==> config.mk <==
export PLATFORM = ihp-sg13g2
export DESIGN_NAME = dram_cmd_timer_flat
export DESIGN_NICKNAME = d
export VERILOG_FILES = /design/src/rtl/dram_cmd_timer_if.sv /design/src/rtl/dram_cmd_timer.sv /design/src/flat_wrapper.sv
export SDC_FILE = /design/constraint.sdc
export NUM_CORES = 1
export LEC_CHECK = 0
export BUFFER_PORTS_ARGS = -buffer_cell sg13g2_buf_2
export CORE_MARGIN = 20
export CORE_UTILIZATION = 41
export CTS_BUF_LIST = sg13g2_buf_2 sg13g2_buf_4 sg13g2_buf_8
export DETAILED_ROUTE_END_ITERATION = 10
export PLACE_DENSITY = 0.7
export SYNTH_ARGS = -nofsm -noshare
export SYNTH_HDL_FRONTEND = slang
export SYNTH_SLANG_ARGS = --single-unit
export TNS_END_PERCENT = 100
==> constraint.sdc <==
create_clock -name clk -period 6.72 [get_ports clk]
set_input_delay 0.336 -clock clk [delete_from_list [all_inputs] [get_ports clk]]
set_output_delay 0.336 -clock clk [all_outputs]
set_load 0.01 [all_outputs]
==> src/rtl/dram_cmd_timer_if.sv <==
// Command handshake and DRAM array issue bus for dram_cmd_timer.
interface dram_cmd_timer_if #(
   parameter int unsigned NUM_OF_BANKS = 8,
   parameter int unsigned NUM_OF_ROWS  = 128,
   parameter int unsigned NUM_OF_COLS  = 8
);
   localparam int unsigned BANK_W = $clog2(NUM_OF_BANKS);
   localparam int unsigned ROW_W  = $clog2(NUM_OF_ROWS);
   localparam int unsigned COL_W  = $clog2(NUM_OF_COLS);

   // requester side
   logic                    cmd_req;
   logic [1:0]              cmd;
   logic [NUM_OF_BANKS-1:0] bank_sel;
   logic [NUM_OF_ROWS-1:0]  row_sel;
   logic [NUM_OF_COLS-1:0]  col_sel;
   logic                    cmd_ack;
   logic                    cmd_err;

   // array side
   logic                    dram_cmd_valid;
   logic [1:0]              dram_cmd;
   logic [BANK_W-1:0]       dram_bank;
   logic [ROW_W-1:0]        dram_row;
   logic [COL_W-1:0]        dram_col;
   logic [NUM_OF_BANKS-1:0] bank_open;

   modport master (
      output cmd_req, cmd, bank_sel, row_sel, col_sel,
      input  cmd_ack, cmd_err, dram_cmd_valid, dram_cmd, dram_bank, dram_row, dram_col,
             bank_open
   );

   modport slave (
      input  cmd_req, cmd, bank_sel, row_sel, col_sel,
      output cmd_ack, cmd_err, dram_cmd_valid, dram_cmd, dram_bank, dram_row, dram_col,
             bank_open
   );
endinterface

==> src/rtl/dram_cmd_timer.sv <==
// DRAM command timer: accepts one command at a time, checks bank state and
// tRCD/tRP/tRAS/tCCD, then issues it to the array as a single-cycle pulse.
module dram_cmd_timer #(
   parameter int unsigned NUM_OF_BANKS = 8,
   parameter int unsigned NUM_OF_ROWS  = 128,
   parameter int unsigned NUM_OF_COLS  = 8,
   parameter int unsigned T_RCD        = 4,
   parameter int unsigned T_RP         = 4,
   parameter int unsigned T_RAS        = 10,
   parameter int unsigned T_CCD        = 2
) (
   input logic             clk,
   input logic             rst_b,
   dram_cmd_timer_if.slave bus
);
   localparam int unsigned BANK_W = $clog2(NUM_OF_BANKS);
   localparam int unsigned ROW_W  = $clog2(NUM_OF_ROWS);
   localparam int unsigned COL_W  = $clog2(NUM_OF_COLS);

   localparam logic [1:0] CmdAct = 2'b00;
   localparam logic [1:0] CmdRd  = 2'b01;
   localparam logic [1:0] CmdWr  = 2'b10;
   localparam logic [1:0] CmdPre = 2'b11;

   // Timers are loaded with T-1 because the issue cycle itself counts toward the gap:
   // a timer reads 0 exactly in the first cycle a new issue is legal.
   localparam logic [7:0] LD_RCD = 8'(T_RCD - 1);
   localparam logic [7:0] LD_RP  = 8'(T_RP - 1);
   localparam logic [7:0] LD_RAS = 8'(T_RAS - 1);
   localparam logic [7:0] LD_CCD = 8'(T_CCD - 1);

   typedef enum logic [2:0] {
      StIdle, StCheck, StWait, StIssue, StAck, StAckErr
   } state_e;

   state_e state_q, state_d;

   // captured command
   logic [1:0]        cmd_q;
   logic [BANK_W-1:0] bank_q;
   logic [ROW_W-1:0]  row_q;
   logic [COL_W-1:0]  col_q;
   logic              bank_ok_q, row_ok_q, col_ok_q;

   // encoded selects
   logic [BANK_W-1:0] bank_enc;
   logic [ROW_W-1:0]  row_enc;
   logic [COL_W-1:0]  col_enc;

   // bank state and timers
   logic [NUM_OF_BANKS-1:0]            bank_open_q;
   logic [NUM_OF_BANKS-1:0][ROW_W-1:0] open_row_q;
   logic [NUM_OF_BANKS-1:0][7:0]       rcd_q, ras_q, rp_q;
   logic [7:0]                         ccd_q;

   // issued command fields, held between issues
   logic [1:0]        dram_cmd_q;
   logic [BANK_W-1:0] dram_bank_q;
   logic [ROW_W-1:0]  dram_row_q;
   logic [COL_W-1:0]  dram_col_q;

   logic is_rw, legal, ready, issue, enter_issue;

   // One-hot to binary by OR-ing indices; validity is checked separately.
   always_comb begin
      bank_enc = '0;
      row_enc  = '0;
      col_enc  = '0;
      for (int i = 0; i < NUM_OF_BANKS; i++) if (bus.bank_sel[i]) bank_enc |= BANK_W'(i);
      for (int i = 0; i < NUM_OF_ROWS; i++)  if (bus.row_sel[i])  row_enc  |= ROW_W'(i);
      for (int i = 0; i < NUM_OF_COLS; i++)  if (bus.col_sel[i])  col_enc  |= COL_W'(i);
   end

   // Capture the request and its encoded selects when leaving IDLE.
   always_ff @(posedge clk or negedge rst_b) begin
      if (!rst_b) begin
         cmd_q     <= '0;
         bank_q    <= '0;
         row_q     <= '0;
         col_q     <= '0;
         bank_ok_q <= 1'b0;
         row_ok_q  <= 1'b0;
         col_ok_q  <= 1'b0;
      end else if (state_q == StIdle && bus.cmd_req) begin
         cmd_q     <= bus.cmd;
         bank_q    <= bank_enc;
         row_q     <= row_enc;
         col_q     <= col_enc;
         bank_ok_q <= $onehot(bus.bank_sel);
         row_ok_q  <= $onehot(bus.row_sel);
         col_ok_q  <= $onehot(bus.col_sel);
      end
   end

   // Legality of the captured command and readiness of its governing timers.
   // A timer of 1 here reaches 0 in the cycle the command would issue.
   always_comb begin
      is_rw = (cmd_q == CmdRd) || (cmd_q == CmdWr);
      legal = bank_ok_q;
      ready = 1'b0;
      unique case (cmd_q)
         CmdAct: begin
            legal = legal && row_ok_q && !bank_open_q[bank_q];
            ready = rp_q[bank_q] <= 8'd1;
         end
         CmdRd, CmdWr: begin
            legal = legal && col_ok_q && bank_open_q[bank_q];
            ready = (rcd_q[bank_q] <= 8'd1) && (ccd_q <= 8'd1);
         end
         default: begin
            legal = legal && bank_open_q[bank_q];
            ready = ras_q[bank_q] <= 8'd1;
         end
      endcase
   end

   // Next-state logic.
   always_comb begin
      state_d = state_q;
      unique case (state_q)
         StIdle:   if (bus.cmd_req) state_d = StCheck;
         StCheck:  state_d = !legal ? StAckErr : (ready ? StIssue : StWait);
         StWait:   if (ready) state_d = StIssue;
         StIssue:  state_d = StAck;
         StAck:    state_d = StIdle;
         StAckErr: state_d = StIdle;
         default:  state_d = StIdle;
      endcase
   end

   // State register.
   always_ff @(posedge clk or negedge rst_b) begin
      if (!rst_b) state_q <= StIdle;
      else        state_q <= state_d;
   end

   assign issue       = (state_q == StIssue);
   assign enter_issue = (state_d == StIssue) && (state_q != StIssue);

   // Load the array-side fields on entry to ISSUE so they are valid with the pulse.
   always_ff @(posedge clk or negedge rst_b) begin
      if (!rst_b) begin
         dram_cmd_q  <= '0;
         dram_bank_q <= '0;
         dram_row_q  <= '0;
         dram_col_q  <= '0;
      end else if (enter_issue) begin
         dram_cmd_q  <= cmd_q;
         dram_bank_q <= bank_q;
         dram_row_q  <= (cmd_q == CmdAct) ? row_q : open_row_q[bank_q];
         if (is_rw) dram_col_q <= col_q;
      end
   end

   // Bank open state and open-row table, updated in the issue cycle.
   always_ff @(posedge clk or negedge rst_b) begin
      if (!rst_b) begin
         bank_open_q <= '0;
         open_row_q  <= '0;
      end else if (issue) begin
         if (cmd_q == CmdAct) begin
            bank_open_q[bank_q] <= 1'b1;
            open_row_q[bank_q]  <= row_q;
         end else if (cmd_q == CmdPre) begin
            bank_open_q[bank_q] <= 1'b0;
         end
      end
   end

   // Saturating down-counters; a load at issue overrides the decrement.
   always_ff @(posedge clk or negedge rst_b) begin
      if (!rst_b) begin
         rcd_q <= '0;
         ras_q <= '0;
         rp_q  <= '0;
         ccd_q <= '0;
      end else begin
         for (int b = 0; b < NUM_OF_BANKS; b++) begin
            rcd_q[b] <= (rcd_q[b] != 8'd0) ? rcd_q[b] - 8'd1 : 8'd0;
            ras_q[b] <= (ras_q[b] != 8'd0) ? ras_q[b] - 8'd1 : 8'd0;
            rp_q[b]  <= (rp_q[b]  != 8'd0) ? rp_q[b]  - 8'd1 : 8'd0;
            if (issue && bank_q == BANK_W'(b)) begin
               if (cmd_q == CmdAct) begin
                  rcd_q[b] <= LD_RCD;
                  ras_q[b] <= LD_RAS;
               end
               if (cmd_q == CmdPre) rp_q[b] <= LD_RP;
            end
         end
         ccd_q <= (ccd_q != 8'd0) ? ccd_q - 8'd1 : 8'd0;
         if (issue && is_rw) ccd_q <= LD_CCD;
      end
   end

   assign bus.cmd_ack        = (state_q == StAck) || (state_q == StAckErr);
   assign bus.cmd_err        = (state_q == StAckErr);
   assign bus.dram_cmd_valid = issue;
   assign bus.dram_cmd       = dram_cmd_q;
   assign bus.dram_bank      = dram_bank_q;
   assign bus.dram_row       = dram_row_q;
   assign bus.dram_col       = dram_col_q;
   assign bus.bank_open      = bank_open_q;

endmodule
==> src/flat_wrapper.sv <==
// flat-port wrapper written by rule: the top's interface ports become plain ports
module dram_cmd_timer_flat 
#(
   parameter int unsigned NUM_OF_BANKS = 8,
   parameter int unsigned NUM_OF_ROWS  = 128,
   parameter int unsigned NUM_OF_COLS  = 8,
   parameter int unsigned T_RCD        = 4,
   parameter int unsigned T_RP         = 4,
   parameter int unsigned T_RAS        = 10,
   parameter int unsigned T_CCD        = 2
)
  (clk, rst_b, bus_cmd_req, bus_cmd, bus_bank_sel, bus_row_sel, bus_col_sel, bus_cmd_ack, bus_cmd_err, bus_dram_cmd_valid, bus_dram_cmd, bus_dram_bank, bus_dram_row, bus_dram_col, bus_bank_open);
  dram_cmd_timer_if #(.NUM_OF_BANKS(NUM_OF_BANKS), .NUM_OF_ROWS(NUM_OF_ROWS), .NUM_OF_COLS(NUM_OF_COLS)) bus_i ();
  input logic clk;
  input logic rst_b;
  input wire logic [$bits(bus_i.cmd_req)-1:0] bus_cmd_req;
  input wire logic [$bits(bus_i.cmd)-1:0] bus_cmd;
  input wire logic [$bits(bus_i.bank_sel)-1:0] bus_bank_sel;
  input wire logic [$bits(bus_i.row_sel)-1:0] bus_row_sel;
  input wire logic [$bits(bus_i.col_sel)-1:0] bus_col_sel;
  output wire logic [$bits(bus_i.cmd_ack)-1:0] bus_cmd_ack;
  output wire logic [$bits(bus_i.cmd_err)-1:0] bus_cmd_err;
  output wire logic [$bits(bus_i.dram_cmd_valid)-1:0] bus_dram_cmd_valid;
  output wire logic [$bits(bus_i.dram_cmd)-1:0] bus_dram_cmd;
  output wire logic [$bits(bus_i.dram_bank)-1:0] bus_dram_bank;
  output wire logic [$bits(bus_i.dram_row)-1:0] bus_dram_row;
  output wire logic [$bits(bus_i.dram_col)-1:0] bus_dram_col;
  output wire logic [$bits(bus_i.bank_open)-1:0] bus_bank_open;
  assign bus_i.cmd_req = bus_cmd_req;
  assign bus_i.cmd = bus_cmd;
  assign bus_i.bank_sel = bus_bank_sel;
  assign bus_i.row_sel = bus_row_sel;
  assign bus_i.col_sel = bus_col_sel;
  assign bus_cmd_ack = bus_i.cmd_ack;
  assign bus_cmd_err = bus_i.cmd_err;
  assign bus_dram_cmd_valid = bus_i.dram_cmd_valid;
  assign bus_dram_cmd = bus_i.dram_cmd;
  assign bus_dram_bank = bus_i.dram_bank;
  assign bus_dram_row = bus_i.dram_row;
  assign bus_dram_col = bus_i.dram_col;
  assign bus_bank_open = bus_i.bank_open;
  dram_cmd_timer #(.NUM_OF_BANKS(NUM_OF_BANKS), .NUM_OF_ROWS(NUM_OF_ROWS), .NUM_OF_COLS(NUM_OF_COLS), .T_RCD(T_RCD), .T_RP(T_RP), .T_RAS(T_RAS), .T_CCD(T_CCD)) u_core (.clk(clk), .rst_b(rst_b), .bus(bus_i));
endmodule
==> reports/metrics.yaml, run 1 <==
cts:
  post_cts_hold_buffers: 0
  clkLatencyLatePin_ns: 0.29
  tritoncts_num_sinks: 300
  post_cts.repair.setup_buffers: 0
  clk_path_buf_depth: 3
  clkSlewWorstSetupHoldPaths_ns: 0.03
  cts_buffers: 47
  cts-resized-gates: 0
  cts_root_buffer: "sg13g2_buf_8"
  cts_max_level: 3
  cts_tree: "done"
worst_setup_path:
  critPathMaxFanout: 8
  timing.critical_path.depth: 24
  startpoint_type: "input port"
  r2r_end: "u_core.bus.dram_row[1]$_DFFE_PN0P_"
  cp_data_required_time_ns: 6.89
  crit_arrival_ns: 4.38
  crit_slowest_cell: "sg13g2_nor4_1"
  critical-path-max-stage-delay_ns: 0.52
  path_type_of_the_worst_setup_path: "input port to flip-flop"
  crit_path_start: "bus_row_sel[74]"
  timing.critical_path.buf_inv: 3
  ff2ff_path_depth: 14
  path_delay_family: "compound AO/OA/AOI/OAI gates"
  crit_chain: "buf_2 > buf_1 > xnor2_1 > o21ai_1 > a221oi_1 > a22oi_1 > a21o_1 > nand3_1 > xnor2_1 > buf_1 > xnor2_1 > nand3_1 > a21oi_2 > xor2_1 > xor2_1 > nor4_1 > nor3_1 > nor4_1 > a21oi_1 > a221oi_1 > nor4_1 > mux2_1 > a221oi_1 > nor2b_1"
  crit-reg2reg-launch: "u_core.bank_q[0]$_DFFE_PN0P_"
  worst_setup_path_endpoint: "u_core.row_ok_q$_DFFE_PN0P_"
  worst_setup_path_end_kind: "flip-flop"
  setup.reg_to_reg.worst_slack_ns: 3.84
global_routing:
  grt_start_max_net_pins: 9
  grt_pass1_wl_mm: 128
  antenna_found_initial: 0
  grt_pass1_vias: 19800
  grt_usage: 0.0831
  overflow: 0
sta:
  fmax_ghz: 0.237
  final_critical_delay_including_setup_and_external_delays_ns: 4.21
  slew_headroom: 0.543
  fin_worst_skew_ns: 0.0117
  finalSetupViolations: 0
  fanout_violations: 0
  rsz0062_at_grt: "false"
  timing_worst_slew_pin_value_ns: 1.15
  final.setup.tns_ns: 0
  setup_ws_ns: 2.51
  final_max_slew_viol_count: 0
  finalHoldViolations: 0
  layout_worst_path_cycle_share: 0.627
status:
  run_status: "finished clean"
place:
  placement.io_buffers: 174
  preCtsSetupSlack_ns: 2.32
  gpl.final_weighted_congestion: 0.615
  placedCellCount: 2916
  post-dp-hpwl_mm: 68.0
die:
  placementRows: 83
  initial_core_util: 0.414
  boundaryPins: 175
  dieArea_sq_um: 127000
  taps: 0
  floorplan.die.height_um: 357
  floorplan.core_area_sq_um: 99200
  fp.dieW_um: 357
route:
  vias: 20000
  wl_per_cell_um: 28.0
  route.detailed.vias_per_inst: 6.75
  total_length_of_routed_wires_mm: 83.0
  1st_pass_router_iterations: 5
  route.detailed.drc: 0
  detail-route-antenna-nets: 0
  drt-initial-drc-count: 1254
layout:
  layout.filler_cells: 6136
  fin_nets: 3114
  finish.cell_count_without_fillers: 2966
  syn2layout_area_growth_pct: 2.02
  mostFrequentLayoutCells: "sg13g2_o21ai_1 (300), sg13g2_dfrbpq_1 (300), sg13g2_nand2_1 (275), sg13g2_xnor2_1 (227), sg13g2_nor2_1 (226)"
  layout-drive-gt1-share: 0.0799
  antenna_cells: 0
synthesis:
  synth_xor_area_frac: 0.119
  synth.ff_latch_count: 300
  synth_comb_area_leader: "simple AND/OR/NAND/NOR gates"
  synth-compound-area-share: 0.152
  synth_area_leader_cell: "sg13g2_dfrbpq_1"
  yosys_most_used_dff: "sg13g2_dfrbpq_1"
  yosys.area.top_type_share: 0.357
  syn_avg_cell_area_sq_um: 13.8
  largest_cells_by_area_after_synthesis: "sg13g2_dfrbpq_1 (36%), sg13g2_xnor2_1 (8.0%), sg13g2_o21ai_1 (6.6%), sg13g2_buf_1 (5.2%), sg13g2_nand2_1 (4.9%)"
  cell_area_synth_sq_um: 41100
  yosysWarningCount: 1
  number_of_different_library_cells_in_the_post_synthesis_netlist: 34
  yosys.area_share.simple: 0.265
  synth_nets: 3122
  synthCells: 2973
  yosysSeqAreaShare: 0.357
  synthMuxAreaShare: 0.0263
flow_run:
  max_cap_viols: 0
min_path:
  min_path_type: "input port to flip-flop"
flip-flops by register name, summed over array words and instances, names as in the netlist, 2 cells and up:
signal,cells
u_core.bank_q,3
u_core.bus.bank_open,8
u_core.bus.dram_bank,3
u_core.bus.dram_cmd,2
u_core.bus.dram_col,3
u_core.bus.dram_row,7
u_core.ccd_q,8
u_core.cmd_q,2
u_core.col_q,3
u_core.open_row_q,56
u_core.ras_q,64
u_core.rcd_q,64
u_core.row_q,7
u_core.rp_q,64
u_core.state_q,3
logic make-up (layout without fill, tap and decap cells):
kind of cell,Yosys count,in the layout
compound gates,632,632
buf+inv,434,427
xor+xnor,337,337
mux,54,54
flops,300,300
simple gates,1216,1216
Yosys cell counts (all sizes together), types with 36 or more instances:
master / n
and2: 56
nand2: 275
a22oi: 53
nand2b: 73
nor3: 133
mux2: 49
nor2: 226
a21o: 54
xnor2: 227
nand3: 77
inv: 70
xor2: 110
nor4: 98
buf: 364
a221oi: 38
o21ai: 300
or2: 63
a21oi: 187
nand4: 36
dfrbpq: 300
nor2b: 59
routing by layer:
| metal | track usage | wire length [um] | vias up |
|---|---|---|---|
| Metal3 | 0.145 | 40300 | 513 |
| Metal1 | - | - | 10300 |
| Metal2 | 0.189 | 38400 | 9167 |
| Metal5 | 0.000161 | 157 | - |
| Metal4 | 0.00281 | 4130 | 16 |
worst reg2reg max path: cells and delay by family, from the launching register on:
family / cells / stage delay (ns)
compound gates: 4 / 0.63
buf+inv: 6 / 1.05
flops: 1 / 0.28
mux: 1 / 0.16
simple gates: 3 / 0.64
stage by stage:
step / utilization / hold slack, ns / area, sq um
global placement: 0.411 / 0.261 / 40800
CTS: 0.423 / 0.220 / 41900
detailed placement: 0.411 / 0.263 / 40800
finish: 0.423 / 0.248 / 41900
floorplan: - / 0.246 / 41100
global route: 0.423 / 0.206 / 41900
layout make-up:
class,instances,area (sq um),share of cell area
Timing Repair Buffer,307,2540,0.0606
Sequential cell,300,14700,0.350
Clock inverter,1,10.9,0.000260
Inverter,70,381,0.00908
Clock buffer,49,1160,0.0276
Multi-Input combinational cell,2239,23200,0.552
how the worst min path moves through the flow:
stage	startpoint	end	slack [ns]	depth (start not counted)
detailed placement	u_core.ras_q[7]$_DFF_PN0_	u_core.ras_q[7]$_DFF_PN0_	0.26	2
global route	bus_cmd[0]	u_core.cmd_q[0]$_DFFE_PN0P_	0.21	2
finish	bus_cmd[0]	u_core.cmd_q[0]$_DFFE_PN0P_	0.25	2
floorplan	u_core.ccd_q[7]$_DFF_PN0_	u_core.ccd_q[7]$_DFF_PN0_	0.25	2
CTS	bus_cmd[0]	u_core.cmd_q[0]$_DFFE_PN0P_	0.22	2
global placement	u_core.ccd_q[7]$_DFF_PN0_	u_core.ccd_q[7]$_DFF_PN0_	0.26	2
Power of run 1 is left out: the tool's default activity adds up to more than one toggle a clock period on the data nets, which glitch-free logic cannot reach.
==> run 2: changes to the inputs <==
- PLACE_DENSITY: 0.7 -> 0.73
- clock period: 6.72 -> 3.35 ns (I/O delays scaled with it)
==> reports/metrics.yaml, run 2 (synthesized netlist as in run 1, its figures left out) <==
status:
  run_status: "finished with violations"
  failed_checks: "setup timing"
global_routing:
  grt_pass1_wl_mm: 138
  grt_start_max_net_pins: 9
  antenna_found_initial: 0
  grt_pass1_vias: 21700
  grt_usage: 0.0885
  overflow: 0
layout:
  fin_nets: 3703
  layout.cells.most_common: "sg13g2_buf_1"
  finalInstanceArea_sq_um: 46800
  layout-drive-gt1-share: 0.0990
  mostFrequentLayoutCells: "sg13g2_buf_1 (614), sg13g2_o21ai_1 (300), sg13g2_dfrbpq_1 (300), sg13g2_nand2_1 (275), sg13g2_buf_2 (255)"
  reg.largest.list: "u_core.ras_q (64), u_core.rcd_q (64), u_core.rp_q (64)"
  finish.cell_count_without_fillers: 3555
  syn2layout_area_growth_pct: 13.8
  antenna_cells: 0
route:
  1st_pass_router_iterations: 5
  detail-route-antenna-nets: 0
  wl_per_cell_um: 24.9
  total_length_of_routed_wires_mm: 88.6
  drt-initial-drc-count: 1262
  route.detailed.vias_per_inst: 6.28
  route.detailed.drc: 0
  vias: 22300
sta:
  finalHoldViolations: 0
  fin_worst_hold_slack_ns: 0.0734
  setup_ws_ns: -0.0312
  slew_headroom: 0.814
  rsz0062_at_grt: "true"
  final_max_slew_viol_count: 0
  final_critical_delay_including_setup_and_external_delays_ns: 3.38
  fmax_ghz: 0.296
  layout_worst_path_cycle_share: 1.01
  fin_worst_skew_ns: 0.0112
  timing_worst_slew_pin_value_ns: 0.466
  fanout_violations: 0
  finalSetupViolations: 1
die:
  dieArea_sq_um: 127000
  boundaryPins: 175
  taps: 0
  fp.dieW_um: 357
  floorplan.core_area_sq_um: 99200
  placementRows: 83
  floorplan.die.height_um: 357
  initial_core_util: 0.414
cts:
  tritoncts_num_sinks: 300
  clkLatencyLatePin_ns: 0.29
  clkSlewWorstSetupHoldPaths_ns: 0.03
  cts_root_buffer: "sg13g2_buf_8"
  cts_tree: "done"
  clk_path_buf_depth: 3
  cts_buffers: 47
  cts_max_level: 3
  post_cts_hold_buffers: 0
place:
  gpl.final_weighted_congestion: 0.609
  post-dp-hpwl_mm: 73.5
  preCtsSetupSlack_ns: -0.267
  placed_area_sq_um: 45300
  placedCellCount: 3478
  placement.io_buffers: 174
min_path:
  min_path_type: "input port to flip-flop"
worst_setup_path:
  cp_data_required_time_ns: 3.52
  crit_arrival_ns: 3.55
  path_type_of_the_worst_setup_path: "input port to flip-flop"
  worst_setup_path_end_kind: "flip-flop"
  critPathMaxFanout: 6
  startpoint_type: "input port"
flow_run:
  max_cap_viols: 0
run 2: cell types whose count changed in the layout (fill, tap and decap cells not counted), sizes merged:
| cell | delta |
|---|---|
| buf | +589 |
run 2: path summary, 6_finish.rpt:
kind                                              startpoint                                  to  slack [ns]  depth (start not counted)
worst max-delay path                        bus_row_sel[115]         u_core.row_ok_q$_DFFE_PN0P_       -0.03                         26
worst min-delay path                              bus_cmd[0]         u_core.cmd_q[0]$_DFFE_PN0P_        0.07                          2
worst max register to register  u_core.bank_q[0]$_DFFE_PN0P_  u_core.bus.dram_row[4]$_DFFE_PN0P_        0.74                         14
worst min register to register     u_core.ccd_q[7]$_DFF_PN0_           u_core.ccd_q[7]$_DFF_PN0_        0.27                          2
max in group asynchronous                              rst_b          u_core.ras_q[52]$_DFF_PN0_        2.25                          5
min in group asynchronous                              rst_b          u_core.rcd_q[50]$_DFF_PN0_        0.12                          1
run 2: stage by stage:
step	TNS, ns	util
after floorplan	0	-
after global placement	-0.196	0.457
after detailed placement	-0.267	0.457
after CTS	0	0.469
after global routing	-0.257	0.471
final	-0.0312	0.471
run 2: timing repair:
item / 4_1_cts / 5_1_grt
setup buffers: 0 / 27
resized for setup: 0 / 10
setup endpoints to repair: 0 / 1
run 2: area by class of cell:
| type | count | area [sq um] |
|---|---|---|
| inverters | 70 | 381 |
| multi-input cells | 2239 | 23200 |
| repair buffers | 896 | 7320 |
| clock inverters | 1 | 10.9 |
| clock buffers | 49 | 1160 |
| fillers | 5953 | 52500 |
| flip-flops and latches | 300 | 14700 |
run 2: worst max-delay path: stages:
cell and delay [ns]:
sg13g2_buf_2 0.06, sg13g2_xnor2_1 0.13, sg13g2_xor2_1 0.21, sg13g2_xnor2_1 0.18, sg13g2_xnor2_1 0.18, sg13g2_buf_1 0.11
sg13g2_o21ai_1 0.07, sg13g2_a221oi_1 0.20, sg13g2_a22oi_1 0.17, sg13g2_buf_1 0.10, sg13g2_a21oi_1 0.06, sg13g2_buf_2 0.09
sg13g2_xor2_1 0.14, sg13g2_xnor2_1 0.12, sg13g2_buf_2 0.13, sg13g2_a21o_1 0.15, sg13g2_a21oi_2 0.08, sg13g2_nor4_1 0.25
sg13g2_nor4_1 0.11, sg13g2_a21o_1 0.14, sg13g2_xnor2_1 0.11, sg13g2_mux2_1 0.19, sg13g2_o21ai_1 0.11, sg13g2_o21ai_1 0.09
sg13g2_o21ai_1 0.10, sg13g2_nor2b_1 0.10
run 2: routing by layer:
| metal | global-route usage | up-vias | wire, um | share of wire |
|---|---|---|---|---|
| Metal4 | 0.00237 | 6 | 4630 | 0.052 |
| Metal5 | 0 | - | 42 | 0.00047 |
| Metal1 | - | 11500 | - | - |
| Metal3 | 0.152 | 720 | 41900 | 0.47 |
| Metal2 | 0.205 | 10100 | 42000 | 0.47 |
Power of run 2 is left out for the same reason.
==> run 3: changes to the inputs <==
- ABC_AREA: unset -> 1
==> reports/metrics.yaml, run 3 <==
min_path:
  hold-path-cell-count: 2
  whs_endpoint: "u_core.cmd_q[0]$_DFFE_PN0P_"
  min_path_type: "input port to flip-flop"
  worst_hold_startpoint: "bus_cmd[0]"
power:
  vdd.ir_drop.worst_uv: 51300
  pwr_density_cell_nw_per_um2: 447
  cellLeakagePower_nw: 3300
layout:
  layout.cells.most_common: "sg13g2_nand2_1"
  layout.filler_cells: 5608
  antenna_cells: 0
  utilization: 0.445
  reg.largest.list: "u_core.ras_q (64), u_core.rcd_q (64), u_core.rp_q (64)"
  mostFrequentLayoutCells: "sg13g2_nand2_1 (492), sg13g2_nor2_1 (407), sg13g2_inv_1 (357), sg13g2_dfrbpq_1 (300), sg13g2_a21oi_1 (228)"
  fin_nets: 3290
  syn2layout_area_growth_pct: 7.06
  layout-drive-gt1-share: 0.140
cts:
  post_cts_hold_buffers: 0
  tritoncts_num_sinks: 300
  post_cts.repair.setup_buffers: 0
  clkLatencyLatePin_ns: 0.29
  cts_root_buffer: "sg13g2_buf_8"
  clk_path_buf_depth: 3
  cts_buffers: 47
  clkSlewWorstSetupHoldPaths_ns: 0.03
  cts_max_level: 3
  cts-resized-gates: 0
  cts_tree: "done"
synthesis:
  yosysSeqAreaShare: 0.391
  most_used_standard_cells_in_the_synthesized_netlist: "sg13g2_nand2_1 (492), sg13g2_nor2_1 (407), sg13g2_inv_1 (356)"
  synthCells: 2925
  syn_avg_cell_area_sq_um: 12.8
  synth_nets: 3074
  synth_area_leader_cell: "sg13g2_dfrbpq_1"
  number_of_different_library_cells_in_the_post_synthesis_netlist: 35
  synth_comb_area_leader: "simple AND/OR/NAND/NOR gates"
  yosysWarningCount: 1
  largest_cells_by_area_after_synthesis: "sg13g2_dfrbpq_1 (39%), sg13g2_nand2_1 (9.5%), sg13g2_nor2_1 (7.9%), sg13g2_xnor2_1 (5.7%), sg13g2_a21oi_1 (5.5%)"
  yosys.area.top_type_share: 0.391
  cell_area_synth_sq_um: 37500
  synthMuxAreaShare: 0.00483
  synth-compound-area-share: 0.118
  yosys.area_share.simple: 0.332
  yosys_most_used_dff: "sg13g2_dfrbpq_1"
  most_used_standard_cell_by_instance_count_after_synthesis: "sg13g2_nand2_1"
  synth_xor_area_frac: 0.0762
  synth.ff_latch_count: 300
worst_setup_path:
  critical-path-max-stage-delay_ns: 0.18
  crit_path_frequent_cell: "sg13g2_nand3_1"
  crit_slowest_cell: "sg13g2_xnor2_1"
  path_type_of_the_worst_setup_path: "input port to flip-flop"
  startpoint_type: "input port"
  critPathMaxFanout: 4
  cp_data_required_time_ns: 3.52
  r2r_end: "u_core.bus.dram_row[3]$_DFFE_PN0P_"
  ff2ff_path_depth: 13
  setup.reg_to_reg.worst_slack_ns: 0.66
  crit-reg2reg-launch: "u_core.bank_q[0]$_DFFE_PN0P_"
  crit_arrival_ns: 3.05
  worst_setup_path_end_kind: "flip-flop"
sta:
  final.setup.tns_ns: 0
  slew_headroom: 0.725
  fmax_ghz: 0.348
  timing_worst_slew_pin_value_ns: 0.690
  rsz0062_at_grt: "false"
  finalSetupViolations: 0
  layout_worst_path_cycle_share: 0.858
  finalHoldViolations: 0
  final_max_slew_viol_count: 0
  fanout_violations: 0
  fin_worst_skew_ns: 0.0125
  final_critical_delay_including_setup_and_external_delays_ns: 2.87
die:
  boundaryPins: 175
  taps: 0
  dieArea_sq_um: 117000
  initial_core_util: 0.416
  floorplan.die.height_um: 343
  fp.dieW_um: 343
  placementRows: 79
  floorplan.core_area_sq_um: 90300
route:
  route.detailed.drc: 0
  wl_per_cell_um: 26.2
  drt-initial-drc-count: 1123
  vias: 19400
  route.detailed.vias_per_inst: 6.16
  total_length_of_routed_wires_mm: 82.3
  detail-route-antenna-nets: 0
  1st_pass_router_iterations: 5
place:
  placement.io_buffers: 174
  post-dp-hpwl_mm: 69.6
  gpl.final_weighted_congestion: 0.604
global_routing:
  overflow: 0
  gr-usage-metal4: 0.00708
  gr-usage-metal2: 0.220
  grt_pass1_wl_mm: 124
  grt_start_max_net_pins: 9
  busiest_layer: "Metal2"
  grt_pass1_vias: 18300
  grt_usage: 0.0895
  antenna_found_initial: 1
  globalRoutemetal3Util: 0.139
flow_run:
  max_cap_viols: 0
status:
  run_status: "finished clean"
[run 3: cell types whose count changed after synthesis, sizes merged, moves of 91 or more]
| cell | delta |
|---|---|
| nand2 | +335 |
| a21oi | +91 |
| inv | +309 |
| nand3 | +92 |
| buf | -260 |
| nor2 | +192 |
| o21ai | -186 |
[run 3: cells by family after synthesis]
logic type             after synthesis
buffers and inverters              483
flip-flops                         300
multiplexers                        10
AO/OA/AOI/OAI                      442
XOR/XNOR                           197
AND/OR/NAND/NOR                   1493
[run 3: critical path, delay by kind of cell]
family | cells | cell delay (ns)
AOI/OAI and AO/OA | 4 | 0.40
xor gates and xnor gates | 2 | 0.33
buffers and inverters | 5 | 0.28
and+or+nand+nor | 21 | 1.87
[run 3: cell type report]
cell class                      instances  area [sq um]  share of cell area
Clock inverter                          1          5.44            0.000135
Multi-Input combinational cell       2142         19900               0.496
Clock buffer                           50          1180              0.0293
Sequential cell                       300         14700               0.366
Inverter                              379          2110              0.0525
Timing Repair Buffer                  271          2280              0.0568
[run 3: worst max-delay path by stage]
stage	startpoint	to	slack, ns	cells after the start
after floorplan	bus_row_sel[52]	u_core.row_ok_q$_DFFE_PN0P_	0.70	28
after global placement	bus_row_sel[91]	u_core.row_ok_q$_DFFE_PN0P_	0.23	27
after detailed placement	bus_row_sel[91]	u_core.row_ok_q$_DFFE_PN0P_	0.21	25
after CTS	bus_row_sel[91]	u_core.row_ok_q$_DFFE_PN0P_	0.52	25
after global routing	bus_row_sel[45]	u_core.row_ok_q$_DFFE_PN0P_	0.09	30
final	bus_row_sel[97]	u_core.row_ok_q$_DFFE_PN0P_	0.48	32
[run 3: power by group]
group / switching, mW / internal [mW] / total (mW)
Combinational: 5.44 / 3.59 / 9.02
Clock: 0.887 / 1.10 / 1.99
Sequential: 0.554 / 6.39 / 6.95
[run 3: routing by layer]
layer | share of wire | wire length (um)
Metal2 | 0.51 | 41600
Metal3 | 0.43 | 35400
Metal4 | 0.062 | 5110
Metal5 | 0.0013 | 111
[run 3: stage by stage]
stage,cells,hold slack (ns),setup slack (ns),instance area [sq um],total power [mW]
finish,3143,0.0761,0.475,40200,18.0
global route,3143,0.0300,0.0919,40200,19.3
CTS,3143,0.0505,0.520,40200,18.0
detailed placement,3092,0.269,0.208,39000,16.0
global placement,3092,0.268,0.230,39000,15.8
floorplan,2925,0.253,0.704,37500,14.4
(Power assumes the default switching activity.)
